This design was run with modified .lib files in place of the original ASAP7 PDK's. Gate delays, capacitances and power were changed (see the excerpt below), so these are not the results of the original ASAP7. The PDK's .lef, .gds and wire RC files are unchanged.

--- config.mk ---
export PLATFORM = asap7
export DESIGN_NAME = tx
export DESIGN_NICKNAME = d
export VERILOG_FILES = /design/src/rtl/tx.sv
export SDC_FILE = /design/constraint.sdc
export NUM_CORES = 1
export LEC_CHECK = 0
export BC_NLDM_LIB_FILES = /design/modified/asap7sc7p5t_AO_RVT_FF_nldm_211120.lib /design/modified/asap7sc7p5t_INVBUF_RVT_FF_nldm_220122.lib /design/modified/asap7sc7p5t_OA_RVT_FF_nldm_211120.lib /design/modified/asap7sc7p5t_SIMPLE_RVT_FF_nldm_211120.lib /design/modified/asap7sc7p5t_SEQ_RVT_FF_nldm_220123.lib
export BUFFER_PORTS_ARGS = -buffer_cell BUFx3_ASAP7_75t_R
export CAP_MARGIN = 25
export CORE_ASPECT_RATIO = 0.9
export CORE_MARGIN = 3
export CORE_UTILIZATION = 50
export CORNER = BC
export DETAILED_ROUTE_END_ITERATION = 7
export PLACE_DENSITY = 0.72
export SLEW_MARGIN = 20
export SYNTH_ARGS = -nofsm -noshare
export SYNTH_HDL_FRONTEND = slang
export SYNTH_SLANG_ARGS = --single-unit
--- constraint.sdc ---
# times in ps, capacitances in fF
create_clock -name clk -period 256 [get_ports clk]
set_input_delay 38.4 -clock clk [delete_from_list [all_inputs] [get_ports clk]]
set_output_delay 38.4 -clock clk [all_outputs]
set_load 0.5 [all_outputs]
--- src/rtl/tx.sv ---
// tx -- UART-style serial transmitter.
//
// Frames an 8-bit word as: start bit (0), 7 or 8 data bits LSB first,
// optional even/odd parity bit, then 1 or 2 stop bits (1). The line idles
// high. The frame format is latched together with the data word when a
// frame starts, so the control inputs may change freely during a frame.
//
// Request handshake: start is an active-low, level-sensitive request. It is
// sampled only in IDLE and on the final clock of the last stop bit. On such
// an edge, start=0 latches din/par/snum/dnum and drives the start bit on that
// same edge. No acknowledge is returned, so the source must hold its word
// stable until that edge. Changes to start at any other time are ignored.
//
// Parameters:
//   CLKS_PER_BIT  clock cycles per serial bit (>= 1)
// Ports:
//   clk    system clock, rising edge
//   rst    asynchronous active-low reset
//   dout   registered serial line, idles 1
//   par    parity mode: 00 even, 01 odd, 1x none
//   din    parallel data word
//   start  active-low transmit request (level)
//   snum   stop bits: 0 = two, 1 = one
//   dnum   data length: 0 = 8 bits, 1 = 7 bits (din[6:0])
//
// The FSM state is held in the internal signal 'state' (type state_t).
module tx #(
  parameter int CLKS_PER_BIT = 1
) (
  input  logic       clk,
  input  logic       rst,
  output logic       dout,
  input  logic [1:0] par,
  input  logic [7:0] din,
  input  logic       start,
  input  logic       snum,
  input  logic       dnum
);

  localparam int BW = (CLKS_PER_BIT > 1) ? $clog2(CLKS_PER_BIT) : 1;
  localparam logic [BW-1:0] BAUD_LAST = BW'(CLKS_PER_BIT - 1);

  typedef enum logic [2:0] {
    IDLE   = 3'd0,
    START  = 3'd1,
    DATA   = 3'd2,
    PARITY = 3'd3,
    STOP   = 3'd4
  } state_t;

  state_t        state;
  logic [BW-1:0] baud_cnt;
  logic [2:0]    bit_cnt;   // data bit index in DATA, stop bit index in STOP
  logic [7:0]    shreg;     // captured word, shifted right as bits go out
  logic [1:0]    par_q;
  logic          snum_q;
  logic          dnum_q;
  logic          par_acc;   // running XOR of data bits already driven

  logic bit_end;
  logic stop_last;
  logic accept;

  assign bit_end   = (baud_cnt == BAUD_LAST);
  // The final stop bit is the only one with snum=1, or the second with snum=0.
  assign stop_last = snum_q | bit_cnt[0];
  // A new frame may begin from IDLE or directly at the end of the last stop
  // bit, which gives back-to-back frames with no idle gap.
  assign accept    = ((state == IDLE) || ((state == STOP) && bit_end && stop_last))
                     && !start;

  always_ff @(posedge clk or negedge rst) begin
    if (!rst) begin
      state    <= IDLE;
      dout     <= 1'b1;
      baud_cnt <= '0;
      bit_cnt  <= '0;
      shreg    <= '0;
      par_q    <= '0;
      snum_q   <= 1'b0;
      dnum_q   <= 1'b0;
      par_acc  <= 1'b0;
    end else if (accept) begin
      state    <= START;
      dout     <= 1'b0;
      baud_cnt <= '0;
      bit_cnt  <= '0;
      shreg    <= din;
      par_q    <= par;
      snum_q   <= snum;
      dnum_q   <= dnum;
      par_acc  <= 1'b0;
    end else if (state == IDLE) begin
      dout     <= 1'b1;
      baud_cnt <= '0;
    end else if (!bit_end) begin
      baud_cnt <= baud_cnt + 1'b1;
    end else begin
      baud_cnt <= '0;
      case (state)
        START: begin
          state   <= DATA;
          dout    <= shreg[0];
          par_acc <= par_acc ^ shreg[0];
          shreg   <= {1'b0, shreg[7:1]};
          bit_cnt <= '0;
        end
        DATA: begin
          if (bit_cnt == (dnum_q ? 3'd6 : 3'd7)) begin
            bit_cnt <= '0;
            if (!par_q[1]) begin
              // par_acc already covers every transmitted data bit.
              state <= PARITY;
              dout  <= par_acc ^ par_q[0];
            end else begin
              state <= STOP;
              dout  <= 1'b1;
            end
          end else begin
            bit_cnt <= bit_cnt + 3'd1;
            dout    <= shreg[0];
            par_acc <= par_acc ^ shreg[0];
            shreg   <= {1'b0, shreg[7:1]};
          end
        end
        PARITY: begin
          state   <= STOP;
          dout    <= 1'b1;
          bit_cnt <= '0;
        end
        STOP: begin
          dout <= 1'b1;
          if (stop_last) begin
            state   <= IDLE;
            bit_cnt <= '0;
          end else begin
            bit_cnt <= 3'd1;
          end
        end
        default: begin
          state <= IDLE;
          dout  <= 1'b1;
        end
      endcase
    end
  end

endmodule

--- asap7_excerpts/config.mk ---
# Some lines of asap7/config.mk
# The design's config.mk overrides what is set with ?=.
export DONT_USE_CELLS          = *x1p*_ASAP7* *xp*_ASAP7*
export DONT_USE_CELLS          += SDF* ICG*
export MIN_ROUTING_LAYER       ?= M2
export MIN_CLK_ROUTING_LAYER   ?= M4
export MAX_ROUTING_LAYER       ?= M7
--- asap7_excerpts/tech.lef ---
# Some lines of asap7/lef/asap7_tech_1x_201209.lef
LAYER M1
  TYPE ROUTING ;
  DIRECTION VERTICAL ;
  PITCH 0.036 ;
  WIDTH 0.018 ;
END M1
LAYER M2
  TYPE ROUTING ;
  DIRECTION HORIZONTAL ;
  WIDTH 0.018 ;
  PITCH 0.045 0.036 ;
END M2
LAYER M3
  TYPE ROUTING ;
  DIRECTION VERTICAL ;
  PITCH 0.036 ;
  WIDTH 0.018 ;
END M3
LAYER M4
  TYPE ROUTING ;
  DIRECTION HORIZONTAL ;
  PITCH 0.048 ;
  WIDTH 0.024 ;
END M4
LAYER M5
  TYPE ROUTING ;
  DIRECTION VERTICAL ;
  PITCH 0.048 ;
  WIDTH 0.024 ;
END M5
LAYER M6
  TYPE ROUTING ;
  DIRECTION HORIZONTAL ;
  PITCH 0.064 ;
  WIDTH 0.032 ;
END M6
LAYER M7
  TYPE ROUTING ;
  DIRECTION VERTICAL ;
  PITCH 0.064 ;
  WIDTH 0.032 ;
  TYPE ROUTING ;
  DIRECTION VERTICAL ;
END M7
# Some lines of asap7/lef/asap7sc7p5t_28_R_1x_220121a.lef
SITE asap7sc7p5t
  CLASS CORE ;
  SIZE 0.054 BY 0.270 ;
END asap7sc7p5t
--- asap7_excerpts/setRC.tcl ---
# Some lines of asap7/setRC.tcl
# kohm/um and fF/um, for estimates until the routed wires are extracted.
set_layer_rc -layer M2 -resistance 4.62311E-02 -capacitance 1.84542E-01
set_layer_rc -layer M3 -resistance 3.63251E-02 -capacitance 1.53955E-01
set_layer_rc -layer M4 -resistance 2.03083E-02 -capacitance 1.89434E-01
set_layer_rc -layer M5 -resistance 1.93005E-02 -capacitance 1.71593E-01
set_layer_rc -layer M6 -resistance 1.18619E-02 -capacitance 1.76146E-01
set_layer_rc -layer M7 -resistance 1.25311E-02 -capacitance 1.47030E-01
set_wire_rc -signal -resistance 3.23151E-02 -capacitance 1.73323E-01
set_wire_rc -clock -resistance 5.13971E-02 -capacitance 1.44549E-01
--- asap7_excerpts/modified/cells.lib ---
/* modified .lib: these are not the original PDK's values */
/* Excerpt of the modified library that the flow read. Cells: for some kinds of gate, the type with
   the most instances after synthesis. Some cells of the worst setup path after synthesis are
   included. Delay tables are given for some arcs of that path, cut to the rows and columns near its
   slews and loads. The other tables are samples, cut to their first index points. All files have
   the units and conditions of the first. Other cells, attributes and tables are omitted. */
/* /design/modified/asap7sc7p5t_AO_RVT_FF_nldm_211120.lib (modified) */
library (asap7sc7p5t_AO_RVT_FF_nldm_211120) {
  delay_model : table_lookup;
  capacitive_load_unit (1,ff);
  leakage_power_unit : "1pW";
  time_unit : "1ps";
  voltage_unit : "1V";
  nom_voltage : 0.77;
  lu_table_template (delay_template_7x7_x1) {
    variable_1 : input_net_transition;
    variable_2 : total_output_net_capacitance;
  }
  power_lut_template (power_template_7x7_x1) {
    variable_1 : input_transition_time;
    variable_2 : total_output_net_capacitance;
  }
  cell (AO21x2_ASAP7_75t_R) {
    area : 0.10206;
    pin (Y) {
      direction : output;
      function : "(A1 * A2) + (B)";
      timing () {
        related_pin : "A2";
        timing_sense : positive_unate;
        timing_type : combinational;
        cell_rise (delay_template_7x7_x1) {
          index_1 ("10, 20");
          index_2 ("1.44, 2.88");
          values ( \
            "20.8854, 24.0274", \
            "24.1642, 27.3396" \
          );
        }
      }
    }
    pin (A1) {
      direction : input;
      capacitance : 0.687795;
      rise_capacitance : 0.687795;
      fall_capacitance : 0.680327;
    }
    pin (A2) {
      direction : input;
      capacitance : 0.705469;
      rise_capacitance : 0.705385;
      fall_capacitance : 0.705469;
    }
    pin (B) {
      direction : input;
      capacitance : 0.70575;
      rise_capacitance : 0.697764;
      fall_capacitance : 0.70575;
    }
  }
  cell (AOI211x1_ASAP7_75t_R) {
    area : 0.17496;
    pin (Y) {
      direction : output;
      function : "(!A1 * !B * !C) + (!A2 * !B * !C)";
      timing () {
        related_pin : "A2";
        timing_sense : negative_unate;
        timing_type : combinational;
        cell_rise (delay_template_7x7_x1) {
          index_1 ("5, 10, 20");
          index_2 ("5.76, 11.52, 23.04");
          values ( \
            "36.1445, 63.5224, 118.219", \
            "37.4727, 64.8691, 119.585", \
            "39.704, 67.1972, 121.956" \
          );
        }
      }
    }
    pin (A1) {
      direction : input;
      capacitance : 1.0165;
      rise_capacitance : 1.00688;
      fall_capacitance : 1.0165;
    }
    pin (A2) {
      direction : input;
      capacitance : 1.10667;
      rise_capacitance : 1.08912;
      fall_capacitance : 1.10667;
    }
    pin (B) {
      direction : input;
      capacitance : 1.08233;
      rise_capacitance : 1.06423;
      fall_capacitance : 1.08233;
    }
    pin (C) {
      direction : input;
      capacitance : 1.17624;
      rise_capacitance : 1.17624;
      fall_capacitance : 1.17441;
    }
  }
  cell (AOI221x1_ASAP7_75t_R) {
    area : 0.20412;
    leakage_power () {
      value : 132.196;
    }
    pin (Y) {
      direction : output;
      function : "(!A1 * !B1 * !C) + (!A1 * !B2 * !C) + (!A2 * !B1 * !C) + (!A2 * !B2 * !C)";
      internal_power () {
        related_pin : "C";
        when : "(!A1 * !A2 * !B1 * !B2)";
        rise_power (power_template_7x7_x1) {
          index_1 ("5, 10, 20");
          index_2 ("0.72, 1.44");
          values ( \
            "0.247486, 0.250502", \
            "0.241439, 0.244558", \
            "0.240693, 0.242994" \
          );
        }
      }
    }
    pin (A1) {
      direction : input;
      capacitance : 1.08299;
      rise_capacitance : 1.06405;
      fall_capacitance : 1.08299;
    }
    pin (A2) {
      direction : input;
      capacitance : 1.03198;
      rise_capacitance : 1.0209;
      fall_capacitance : 1.03198;
    }
    pin (B1) {
      direction : input;
      capacitance : 1.08564;
      rise_capacitance : 1.06834;
      fall_capacitance : 1.08564;
    }
    pin (B2) {
      direction : input;
      capacitance : 1.04029;
      rise_capacitance : 1.03002;
      fall_capacitance : 1.04029;
    }
    pin (C) {
      direction : input;
      capacitance : 1.05821;
      rise_capacitance : 1.05821;
      fall_capacitance : 1.0569;
    }
  }
}
/* /design/modified/asap7sc7p5t_INVBUF_RVT_FF_nldm_220122.lib (modified) */
library (asap7sc7p5t_INVBUF_RVT_FF_nldm_211120) {
  lu_table_template (delay_template_7x7_x1) {
    variable_1 : input_net_transition;
    variable_2 : total_output_net_capacitance;
  }
  cell (BUFx6f_ASAP7_75t_R) {
    area : 0.1458;
    leakage_power () {
      value : 302.679;
    }
    pin (Y) {
      direction : output;
      function : "A";
      timing () {
        related_pin : "A";
        timing_sense : positive_unate;
        timing_type : combinational;
        cell_rise (delay_template_7x7_x1) {
          index_1 ("80, 160");
          index_2 ("5.76, 11.52");
          values ( \
            "28.648, 32.1797", \
            "35.1469, 38.8768" \
          );
        }
      }
    }
    pin (A) {
      direction : input;
      capacitance : 1.39982;
      rise_capacitance : 1.39982;
      fall_capacitance : 1.3961;
    }
  }
  cell (INVx1_ASAP7_75t_R) {
    area : 0.04374;
    leakage_power () {
      value : 64.9062;
    }
    pin (Y) {
      direction : output;
      function : "!A";
      timing () {
        related_pin : "A";
        timing_sense : negative_unate;
        timing_type : combinational;
        cell_rise (delay_template_7x7_x1) {
          index_1 ("5, 10");
          index_2 ("0.72, 1.44, 2.88");
          values ( \
            "6.53804, 9.02404, 13.892", \
            "8.3986, 11.141, 15.987" \
          );
        }
      }
    }
    pin (A) {
      direction : input;
      capacitance : 0.635856;
      rise_capacitance : 0.635821;
      fall_capacitance : 0.635856;
    }
  }
}
/* /design/modified/asap7sc7p5t_OA_RVT_FF_nldm_211120.lib (modified) */
library (asap7sc7p5t_OA_RVT_FF_nldm_211120) {
  lu_table_template (delay_template_7x7_x1) {
    variable_1 : input_net_transition;
    variable_2 : total_output_net_capacitance;
  }
  power_lut_template (power_template_7x7_x1) {
    variable_1 : input_transition_time;
    variable_2 : total_output_net_capacitance;
  }
  cell (OA211x2_ASAP7_75t_R) {
    area : 0.11664;
    leakage_power () {
      value : 188.976;
    }
    pin (Y) {
      direction : output;
      function : "(A1 * B * C) + (A2 * B * C)";
      timing () {
        related_pin : "A1";
        timing_sense : positive_unate;
        timing_type : combinational;
        cell_rise (delay_template_7x7_x1) {
          index_1 ("5, 10, 20");
          index_2 ("1.44, 2.88, 5.76");
          values ( \
            "23.8116, 27.3595, 33.2193", \
            "25.5578, 28.988, 34.876", \
            "28.9199, 32.4334, 38.2992" \
          );
        }
      }
      internal_power () {
        related_pin : "C";
        when : "(!A1 * A2 * B)";
        rise_power (power_template_7x7_x1) {
          index_1 ("5, 10");
          index_2 ("1.44, 2.88, 5.76");
          values ( \
            "0.350713, 0.359881, 0.373993", \
            "0.347461, 0.356319, 0.370552" \
          );
        }
      }
    }
    pin (A1) {
      direction : input;
      capacitance : 0.671046;
      rise_capacitance : 0.665432;
      fall_capacitance : 0.671046;
    }
    pin (A2) {
      direction : input;
      capacitance : 0.70732;
      rise_capacitance : 0.706883;
      fall_capacitance : 0.70732;
    }
    pin (B) {
      direction : input;
      capacitance : 0.541901;
      rise_capacitance : 0.541901;
      fall_capacitance : 0.533561;
    }
    pin (C) {
      direction : input;
      capacitance : 0.554604;
      rise_capacitance : 0.554604;
      fall_capacitance : 0.544536;
    }
  }
}
/* /design/modified/asap7sc7p5t_SIMPLE_RVT_FF_nldm_211120.lib (modified) */
library (asap7sc7p5t_SIMPLE_RVT_FF_nldm_250407) {
  lu_table_template (delay_template_7x7) {
    variable_1 : input_net_transition;
    variable_2 : total_output_net_capacitance;
  }
  cell (AND2x4_ASAP7_75t_R) {
    area : 0.1458;
    pin (Y) {
      direction : output;
      function : "(A * B)";
      timing () {
        related_pin : "A";
        timing_sense : positive_unate;
        timing_type : combinational;
        cell_fall (delay_template_7x7) {
          index_1 ("20, 40");
          index_2 ("2.88, 5.76, 11.52");
          values ( \
            "25.8268, 28.8147, 33.9374", \
            "32.676, 35.8008, 41.03" \
          );
        }
      }
    }
    pin (A) {
      direction : input;
      capacitance : 1.26368;
      rise_capacitance : 1.26368;
      fall_capacitance : 1.23836;
    }
    pin (B) {
      direction : input;
      capacitance : 1.21778;
      rise_capacitance : 1.21561;
      fall_capacitance : 1.21778;
    }
  }
  cell (AND4x1_ASAP7_75t_R) {
    area : 0.10206;
    cell_leakage_power : 157.599;
    leakage_power () {
      value : 157.599;
    }
    pin (Y) {
      direction : output;
      function : "(A * B * C * D)";
    }
    pin (A) {
      direction : input;
      capacitance : 0.736501;
      rise_capacitance : 0.735155;
      fall_capacitance : 0.736501;
    }
    pin (B) {
      direction : input;
      capacitance : 0.687522;
      rise_capacitance : 0.687522;
      fall_capacitance : 0.675714;
    }
    pin (C) {
      direction : input;
      capacitance : 0.685564;
      rise_capacitance : 0.685564;
      fall_capacitance : 0.672708;
    }
    pin (D) {
      direction : input;
      capacitance : 0.705663;
      rise_capacitance : 0.705663;
      fall_capacitance : 0.69199;
    }
  }
  cell (NAND2x1_ASAP7_75t_R) {
    area : 0.08748;
    cell_leakage_power : 188.399;
    leakage_power () {
      value : 188.399;
    }
    pin (Y) {
      direction : output;
      function : "(!A) + (!B)";
      timing () {
        related_pin : "A";
        timing_sense : negative_unate;
        timing_type : combinational;
        cell_rise (delay_template_7x7) {
          index_1 ("5, 10");
          index_2 ("0.72, 1.44, 2.88");
          values ( \
            "7.21209, 9.0742, 12.6938", \
            "8.7364, 10.6096, 14.2539" \
          );
        }
      }
    }
    pin (A) {
      direction : input;
      capacitance : 1.20846;
      rise_capacitance : 1.20846;
      fall_capacitance : 1.17075;
    }
    pin (B) {
      direction : input;
      capacitance : 1.21022;
      rise_capacitance : 1.20841;
      fall_capacitance : 1.21022;
    }
  }
  cell (NOR2x1_ASAP7_75t_R) {
    area : 0.08748;
    cell_leakage_power : 65.1395;
    leakage_power () {
      value : 65.1395;
    }
    pin (Y) {
      direction : output;
      function : "(!A * !B)";
      timing () {
        related_pin : "A";
        timing_sense : negative_unate;
        timing_type : combinational;
        cell_rise (delay_template_7x7) {
          index_1 ("5, 10");
          index_2 ("0.72, 1.44");
          values ( \
            "7.75681, 9.91643", \
            "9.1501, 11.3786" \
          );
        }
      }
    }
    pin (A) {
      direction : input;
      capacitance : 0.969602;
      rise_capacitance : 0.936948;
      fall_capacitance : 0.969602;
    }
    pin (B) {
      direction : input;
      capacitance : 0.982729;
      rise_capacitance : 0.982729;
      fall_capacitance : 0.980985;
    }
  }
  cell (OR2x2_ASAP7_75t_R) {
    area : 0.08748;
    cell_leakage_power : 256.318;
    leakage_power () {
      value : 256.318;
    }
    pin (Y) {
      direction : output;
      function : "(A) + (B)";
      timing () {
        related_pin : "A";
        timing_sense : positive_unate;
        timing_type : combinational;
        cell_rise (delay_template_7x7) {
          index_1 ("5, 10, 20");
          index_2 ("1.44, 2.88");
          values ( \
            "20.14, 23.461", \
            "22.3406, 25.653", \
            "26.4881, 29.8004" \
          );
        }
      }
    }
    pin (A) {
      direction : input;
      capacitance : 0.522448;
      rise_capacitance : 0.510975;
      fall_capacitance : 0.522448;
    }
    pin (B) {
      direction : input;
      capacitance : 0.520558;
      rise_capacitance : 0.520558;
      fall_capacitance : 0.520039;
    }
  }
  cell (TIEHIx1_ASAP7_75t_R) {
    area : 0.04374;
    cell_leakage_power : 1.75564;
    leakage_power () {
      value : 1.75564;
    }
    pin (H) {
      direction : output;
      function : "1";
    }
  }
  cell (XNOR2x1_ASAP7_75t_R) {
    area : 0.17496;
    cell_leakage_power : 350.969;
    leakage_power () {
      value : 350.969;
    }
    pin (Y) {
      direction : output;
      function : "(A * B) + (!A * !B)";
      timing () {
        related_pin : "A";
        timing_sense : non_unate;
        timing_type : combinational;
        cell_rise (delay_template_7x7) {
          index_1 ("5, 10, 20");
          index_2 ("0.72, 1.44, 2.88");
          values ( \
            "7.8582, 9.95794, 13.9928", \
            "9.52044, 11.5806, 15.6122", \
            "12.1451, 14.699, 19.007" \
          );
        }
      }
    }
    pin (A) {
      direction : input;
      capacitance : 1.46266;
      rise_capacitance : 1.42382;
      fall_capacitance : 1.46266;
    }
    pin (B) {
      direction : input;
      capacitance : 1.47834;
      rise_capacitance : 1.46591;
      fall_capacitance : 1.47834;
    }
  }
}
/* /design/modified/asap7sc7p5t_SEQ_RVT_FF_nldm_220123.lib (modified) */
library (asap7sc7p5t_SEQ_RVT_FF_nldm_220123) {
  lu_table_template (delay_template_7x7) {
    variable_1 : input_net_transition;
    variable_2 : total_output_net_capacitance;
  }
  power_lut_template (passive_power_template_7x1) {
    variable_1 : input_transition_time;
  }
  cell (DFFASRHQNx1_ASAP7_75t_R) {
    area : 0.37908;
    leakage_power () {
      value : 339.394;
    }
    pin (QN) {
      direction : output;
      function : "IQN";
      timing () {
        related_pin : "CLK";
        timing_sense : non_unate;
        timing_type : rising_edge;
        cell_fall (delay_template_7x7) {
          index_1 ("5, 10");
          index_2 ("5.76, 11.52");
          values ( \
            "51.8787, 66.1716", \
            "53.2909, 67.5833" \
          );
        }
      }
    }
    pin (CLK) {
      direction : input;
      capacitance : 0.488057;
      rise_capacitance : 0.488057;
      fall_capacitance : 0.487869;
      internal_power () {
        when : "(!D * !RESETN * !SETN * !QN)";
        rise_power (passive_power_template_7x1) {
          index_1 ("5, 10");
          values ( \
            "0.464955, 0.458227" \
          );
        }
      }
    }
    pin (D) {
      direction : input;
      capacitance : 0.604726;
      rise_capacitance : 0.604726;
      fall_capacitance : 0.601896;
    }
    pin (RESETN) {
      direction : input;
      capacitance : 0.778822;
      rise_capacitance : 0.778822;
      fall_capacitance : 0.776294;
    }
    pin (SETN) {
      direction : input;
      capacitance : 1.12953;
      rise_capacitance : 1.12725;
      fall_capacitance : 1.12953;
    }
    ff (IQN,IQNN) {
      clear : "!SETN";
      clocked_on : "CLK";
      next_state : "!D";
      preset : "!RESETN";
    }
  }
}
# results with the modified .lib
# Use of the excerpt's cells after synthesis
[synth_cells_by_type] cell="DFFASRHQNx1" n=20 total_area_um2=7.582
[synth_cells_by_type] cell="INVx1" n=15 total_area_um2=0.656
[synth_cells_by_type] cell="OA211x2" n=7 total_area_um2=0.816
[synth_cells_by_type] cell="AOI221x1" n=5 total_area_um2=1.021
[synth_cells_by_type] cell="AND4x1" n=5 total_area_um2=0.510
[synth_cells_by_type] cell="NOR2x1" n=5 total_area_um2=0.437
[synth_cells_by_type] cell="AO21x2" n=4 total_area_um2=0.408
[synth_cells_by_type] cell="NAND2x1" n=4 total_area_um2=0.350
[synth_cells_by_type] cell="BUFx6f" n=3 total_area_um2=0.437
[synth_cells_by_type] cell="OR2x2" n=3 total_area_um2=0.262
[synth_cells_by_type] cell="AOI211x1" n=2 total_area_um2=0.350
[synth_cells_by_type] cell="AND2x4" n=2 total_area_um2=0.292
[synth_cells_by_type] cell="XNOR2x1" n=1 total_area_um2=0.175
[synth_cells_by_type] cell="TIEHIx1" n=1 total_area_um2=0.044
[synth_cells_by_type] cell="types not in the excerpt (18)" n=35 total_area_um2=3.937
[synth_cells_by_type] cell="all cells" n=112 total_area_um2=17.277

# Worst setup path after synthesis, arc by arc
# No wires, ideal clock.
[synth_launch] path_kind="register to register" launch_clock_arrival_ps=0.0
[synth_path_arcs] cell="DFFASRHQNx1" pins="CLK->QN" edges="rise->fall" input_slew_ps=0.0 fanout=7 load_fF=6.23 cell_delay_ps=51.6
[synth_path_arcs] cell="AND2x4" pins="A->Y" edges="fall->fall" input_slew_ps=39.2 fanout=3 load_fF=2.85 cell_delay_ps=32.4
[synth_path_arcs] cell="AOI211x1" pins="A2->Y" edges="fall->rise" input_slew_ps=10.9 fanout=8 load_fF=7.62 cell_delay_ps=46.5
[synth_path_arcs] cell="BUFx6f" pins="A->Y" edges="rise->rise" input_slew_ps=90.6 fanout=10 load_fF=9.23 cell_delay_ps=31.7
[synth_path_arcs] cell="AO21x2" pins="A2->Y" edges="rise->rise" input_slew_ps=16.8 fanout=1 load_fF=0.60 cell_delay_ps=21.3
[synth_capture] arrival_time_ps=183.5 t_required_ps=242.4 path_slack_ps=58.9

# results with the modified .lib
==> results_dict.tcl <==
set metrics [dict create \
    vias 1180 \
    clk_pin_slew_ps 30 \
    crit_buf_inv 0 \
    power_density_mw_per_mm2 38120 \
    yosys_warnings 1 \
    drive_gt1_share_pct 31.76 \
    synthFlopType "DFFASRHQNx1" \
    cts_tree "built" \
    yosys.area.top_type "DFFASRHQNx1" \
    rows 19 \
    io_pins 16 \
    layout_common_cells "DFFASRHQNx1, TIEHIx1, BUFx3, INVx1, OA211x2" \
    crit_path_end_kind "flip-flop" \
    htree_levels 1 \
    seq_power_share_pct 43.2 \
    startpoint_type "flip-flop" \
    gp_congestion 0.4937 \
    track_usage_pct 2.737 \
    pre_cts_ws_ps 44.23 \
    cts_resized 0 \
    power_switching_uw 277.6 \
    syn_to_final_growth_pct 18.57 \
    crit_arrival_ps 245 \
    grt_pass1_vias 1030 \
    cts_root_buffer "BUFx2" \
    status "finished clean" \
    timing.fmax_ghz 4.581 \
    clock_latency_ps 41 \
    port_buffers 15 \
    final_nets 164 \
    die_h_um 11.58 \
    dpl.cell_count 182 \
    overflow 0 \
    internal_power_uw 503.3 \
    drtIter0Drc 14 \
    min_path_type "in -> async" \
    drt-vias-per-instance 6.344 \
    min_period_ps 218.3 \
    setup_slack_ps 37.70 \
    drt_first_pass_iters 3 \
    avgSynthCellArea_um2 0.1543 \
    period_share_pct 85.27 \
    fin_skew_ps 3.639 \
    fp.dieW_um 12.20 \
    netlist_area_um2 17.28 \
    yosysSeqAreaShare_pct 43.88 \
    crit_family "simple AND/OR/NAND/NOR gates" \
    worstMarginPinSlew_ps 73.52 \
    hold_viol_final 0 \
    grt_first_pass_wirelength_um 502 \
    p_sw_share_pct 35.55 \
    cts_inserted_buffers 3 \
    path_cells "XNOR2x1 > OR3x1 > AND2x4 > AOI221x1" \
    finalMaxSlewViolations 0 \
    p_leak_uw 0.01880 \
    synth_area_leaders "DFFASRHQNx1, AOI221x1, OA211x2" \
    post-route-util_pct 64.87 \
    final_cells 186 \
    async_flop_share_pct 100.0 \
    n_antenna_cell 0 \
    ant_nets 0 \
    dieArea_um2 141.2 \
    wl_um 313 \
    start_util_pct 54.71 \
    synth_cells 112 \
    cts_buffer_depth 2 \
    dp_hpwl_um 240.8 \
    setup_tns_ps 0 \
    synth_cell_type_count 32 \
    cts_num_sinks 20 \
    maxCapViolCount 0 \
    cpMaxStageDelayCell "DFFASRHQNx1" \
    cp_max_fo 7 \
    ys_ff_latch 20 \
    crit_required_ps 283 \
    setup_viol 0 \
    comb_power_share_pct 49.2 \
    hold_buffers 0 \
    p_clk_share_pct 7.6 \
    core_area_um2 31.58 \
    max_stage_delay_ps 60 \
    wl_per_cell_um 1.683 \
    rsz0062_at_grt "no" \
    synth_top_area_share_pct 43.88 \
    r2r_slack_ps 38 \
    peakVddDrop_mv 6.495 \
    cts_setup_buffers 0 \
    crit_type "reg -> reg" \
    grt_start_max_net_pins 21 \
    maxSlewHeadroom_pct 77.03 \
    drc 0 \
]
-- per-stage QoR --
stage | cell area (µm²) | hold WS (ps) | total power [µW]
final | 20.48 | 0.3876 | 780.9
after global routing | 20.48 | 0.7498 | 807.8
after CTS | 20.48 | 1.052 | 783.9
after global placement | 20.19 | 45.62 | 722.7
after floorplan | 18.11 | 14.67 | 691.4
after detailed placement | 20.19 | 46.78 | 726.2
-- registers in the layout, summed over array words and instances, names as in the netlist --
signal / cells
dnum_q: 1
par_acc: 1
snum_q: 1
bit_cnt: 3
dout: 1
par_q: 2
state: 3
shreg: 8
-- area by class of cell --
type	instances	area, µm²
clock inverter	1	0.07290
multi-input combinational	71	8.413
timing repair buffer	17	1.487
fill	167	11.10
tie	20	0.8748
sequential	20	7.582
tap	38	1.108
inverter	16	0.7290
clock buffer	3	0.2187
-- power by group through the flow --
| stage | Combinational [µW] | Sequential (µW) | Clock (µW) |
|---|---|---|---|
| 6_report | 384 | 337 | 59.4 |
| 3_5_place_dp | 383 | 343 | 0 |
| 5_1_grt | 402 | 342 | 63.7 |
| 2_1_floorplan | 364 | 328 | 0 |
| 3_3_place_gp | 381 | 342 | 0 |
| 4_1_cts | 384 | 338 | 61.6 |
-- cells in the mapped netlist, drive strengths merged, types with 4 or more instances --
library cell and count:
AND2 4, AO21 8, AND4 5, AND3 4, AOI221 5, NOR2 5
NAND2 4, INV 16, BUF 4, DFFASRHQN 20, OA211 7
-- layer usage --
layer / global-route usage (%) / up-vias / wire (µm) / part of all wire [%]
M1: - / 454 / - / -
M2: 6.391 / 642 / 131 / 42
M3: 4.394 / 75 / 128 / 41
M4: 1.653 / 9 / 39 / 12
M5: 1.107 / 0 / 15 / 4.8
M6: 0 / 0 / 0 / 0
M7: 0 / - / 0 / 0
-- final timing paths --
check,from,endpoint,depth (start not counted)
worst min-delay path,rst,par_q[0]$_DFFE_PN0P_,1
worst min register to register,shreg[4]$_DFFE_PN0P_,shreg[3]$_DFFE_PN0P_,1
max in group asynchronous,rst,dout$_DFF_PN1_,1
worst max register to register,bit_cnt[0]$_DFFE_PN0P_,shreg[5]$_DFFE_PN0P_,4
min in group clk,din[6],shreg[6]$_DFFE_PN0P_,2
worst max-delay path,bit_cnt[0]$_DFFE_PN0P_,shreg[5]$_DFFE_PN0P_,4
-- kinds of logic (layout without fill, tap and decap cells) --
family	after synthesis	count (layout)	synth area share (%)
DFF	20	20	43.88
xor gates and xnor gates	3	3	2.869
and+or+nand+nor	33	33	18.82
AOI/OAI and AO/OA	35	35	27.00
other	1	20	0.2532
buffers and inverters	20	37	7.173
Power figures use the tool's default switching activity.
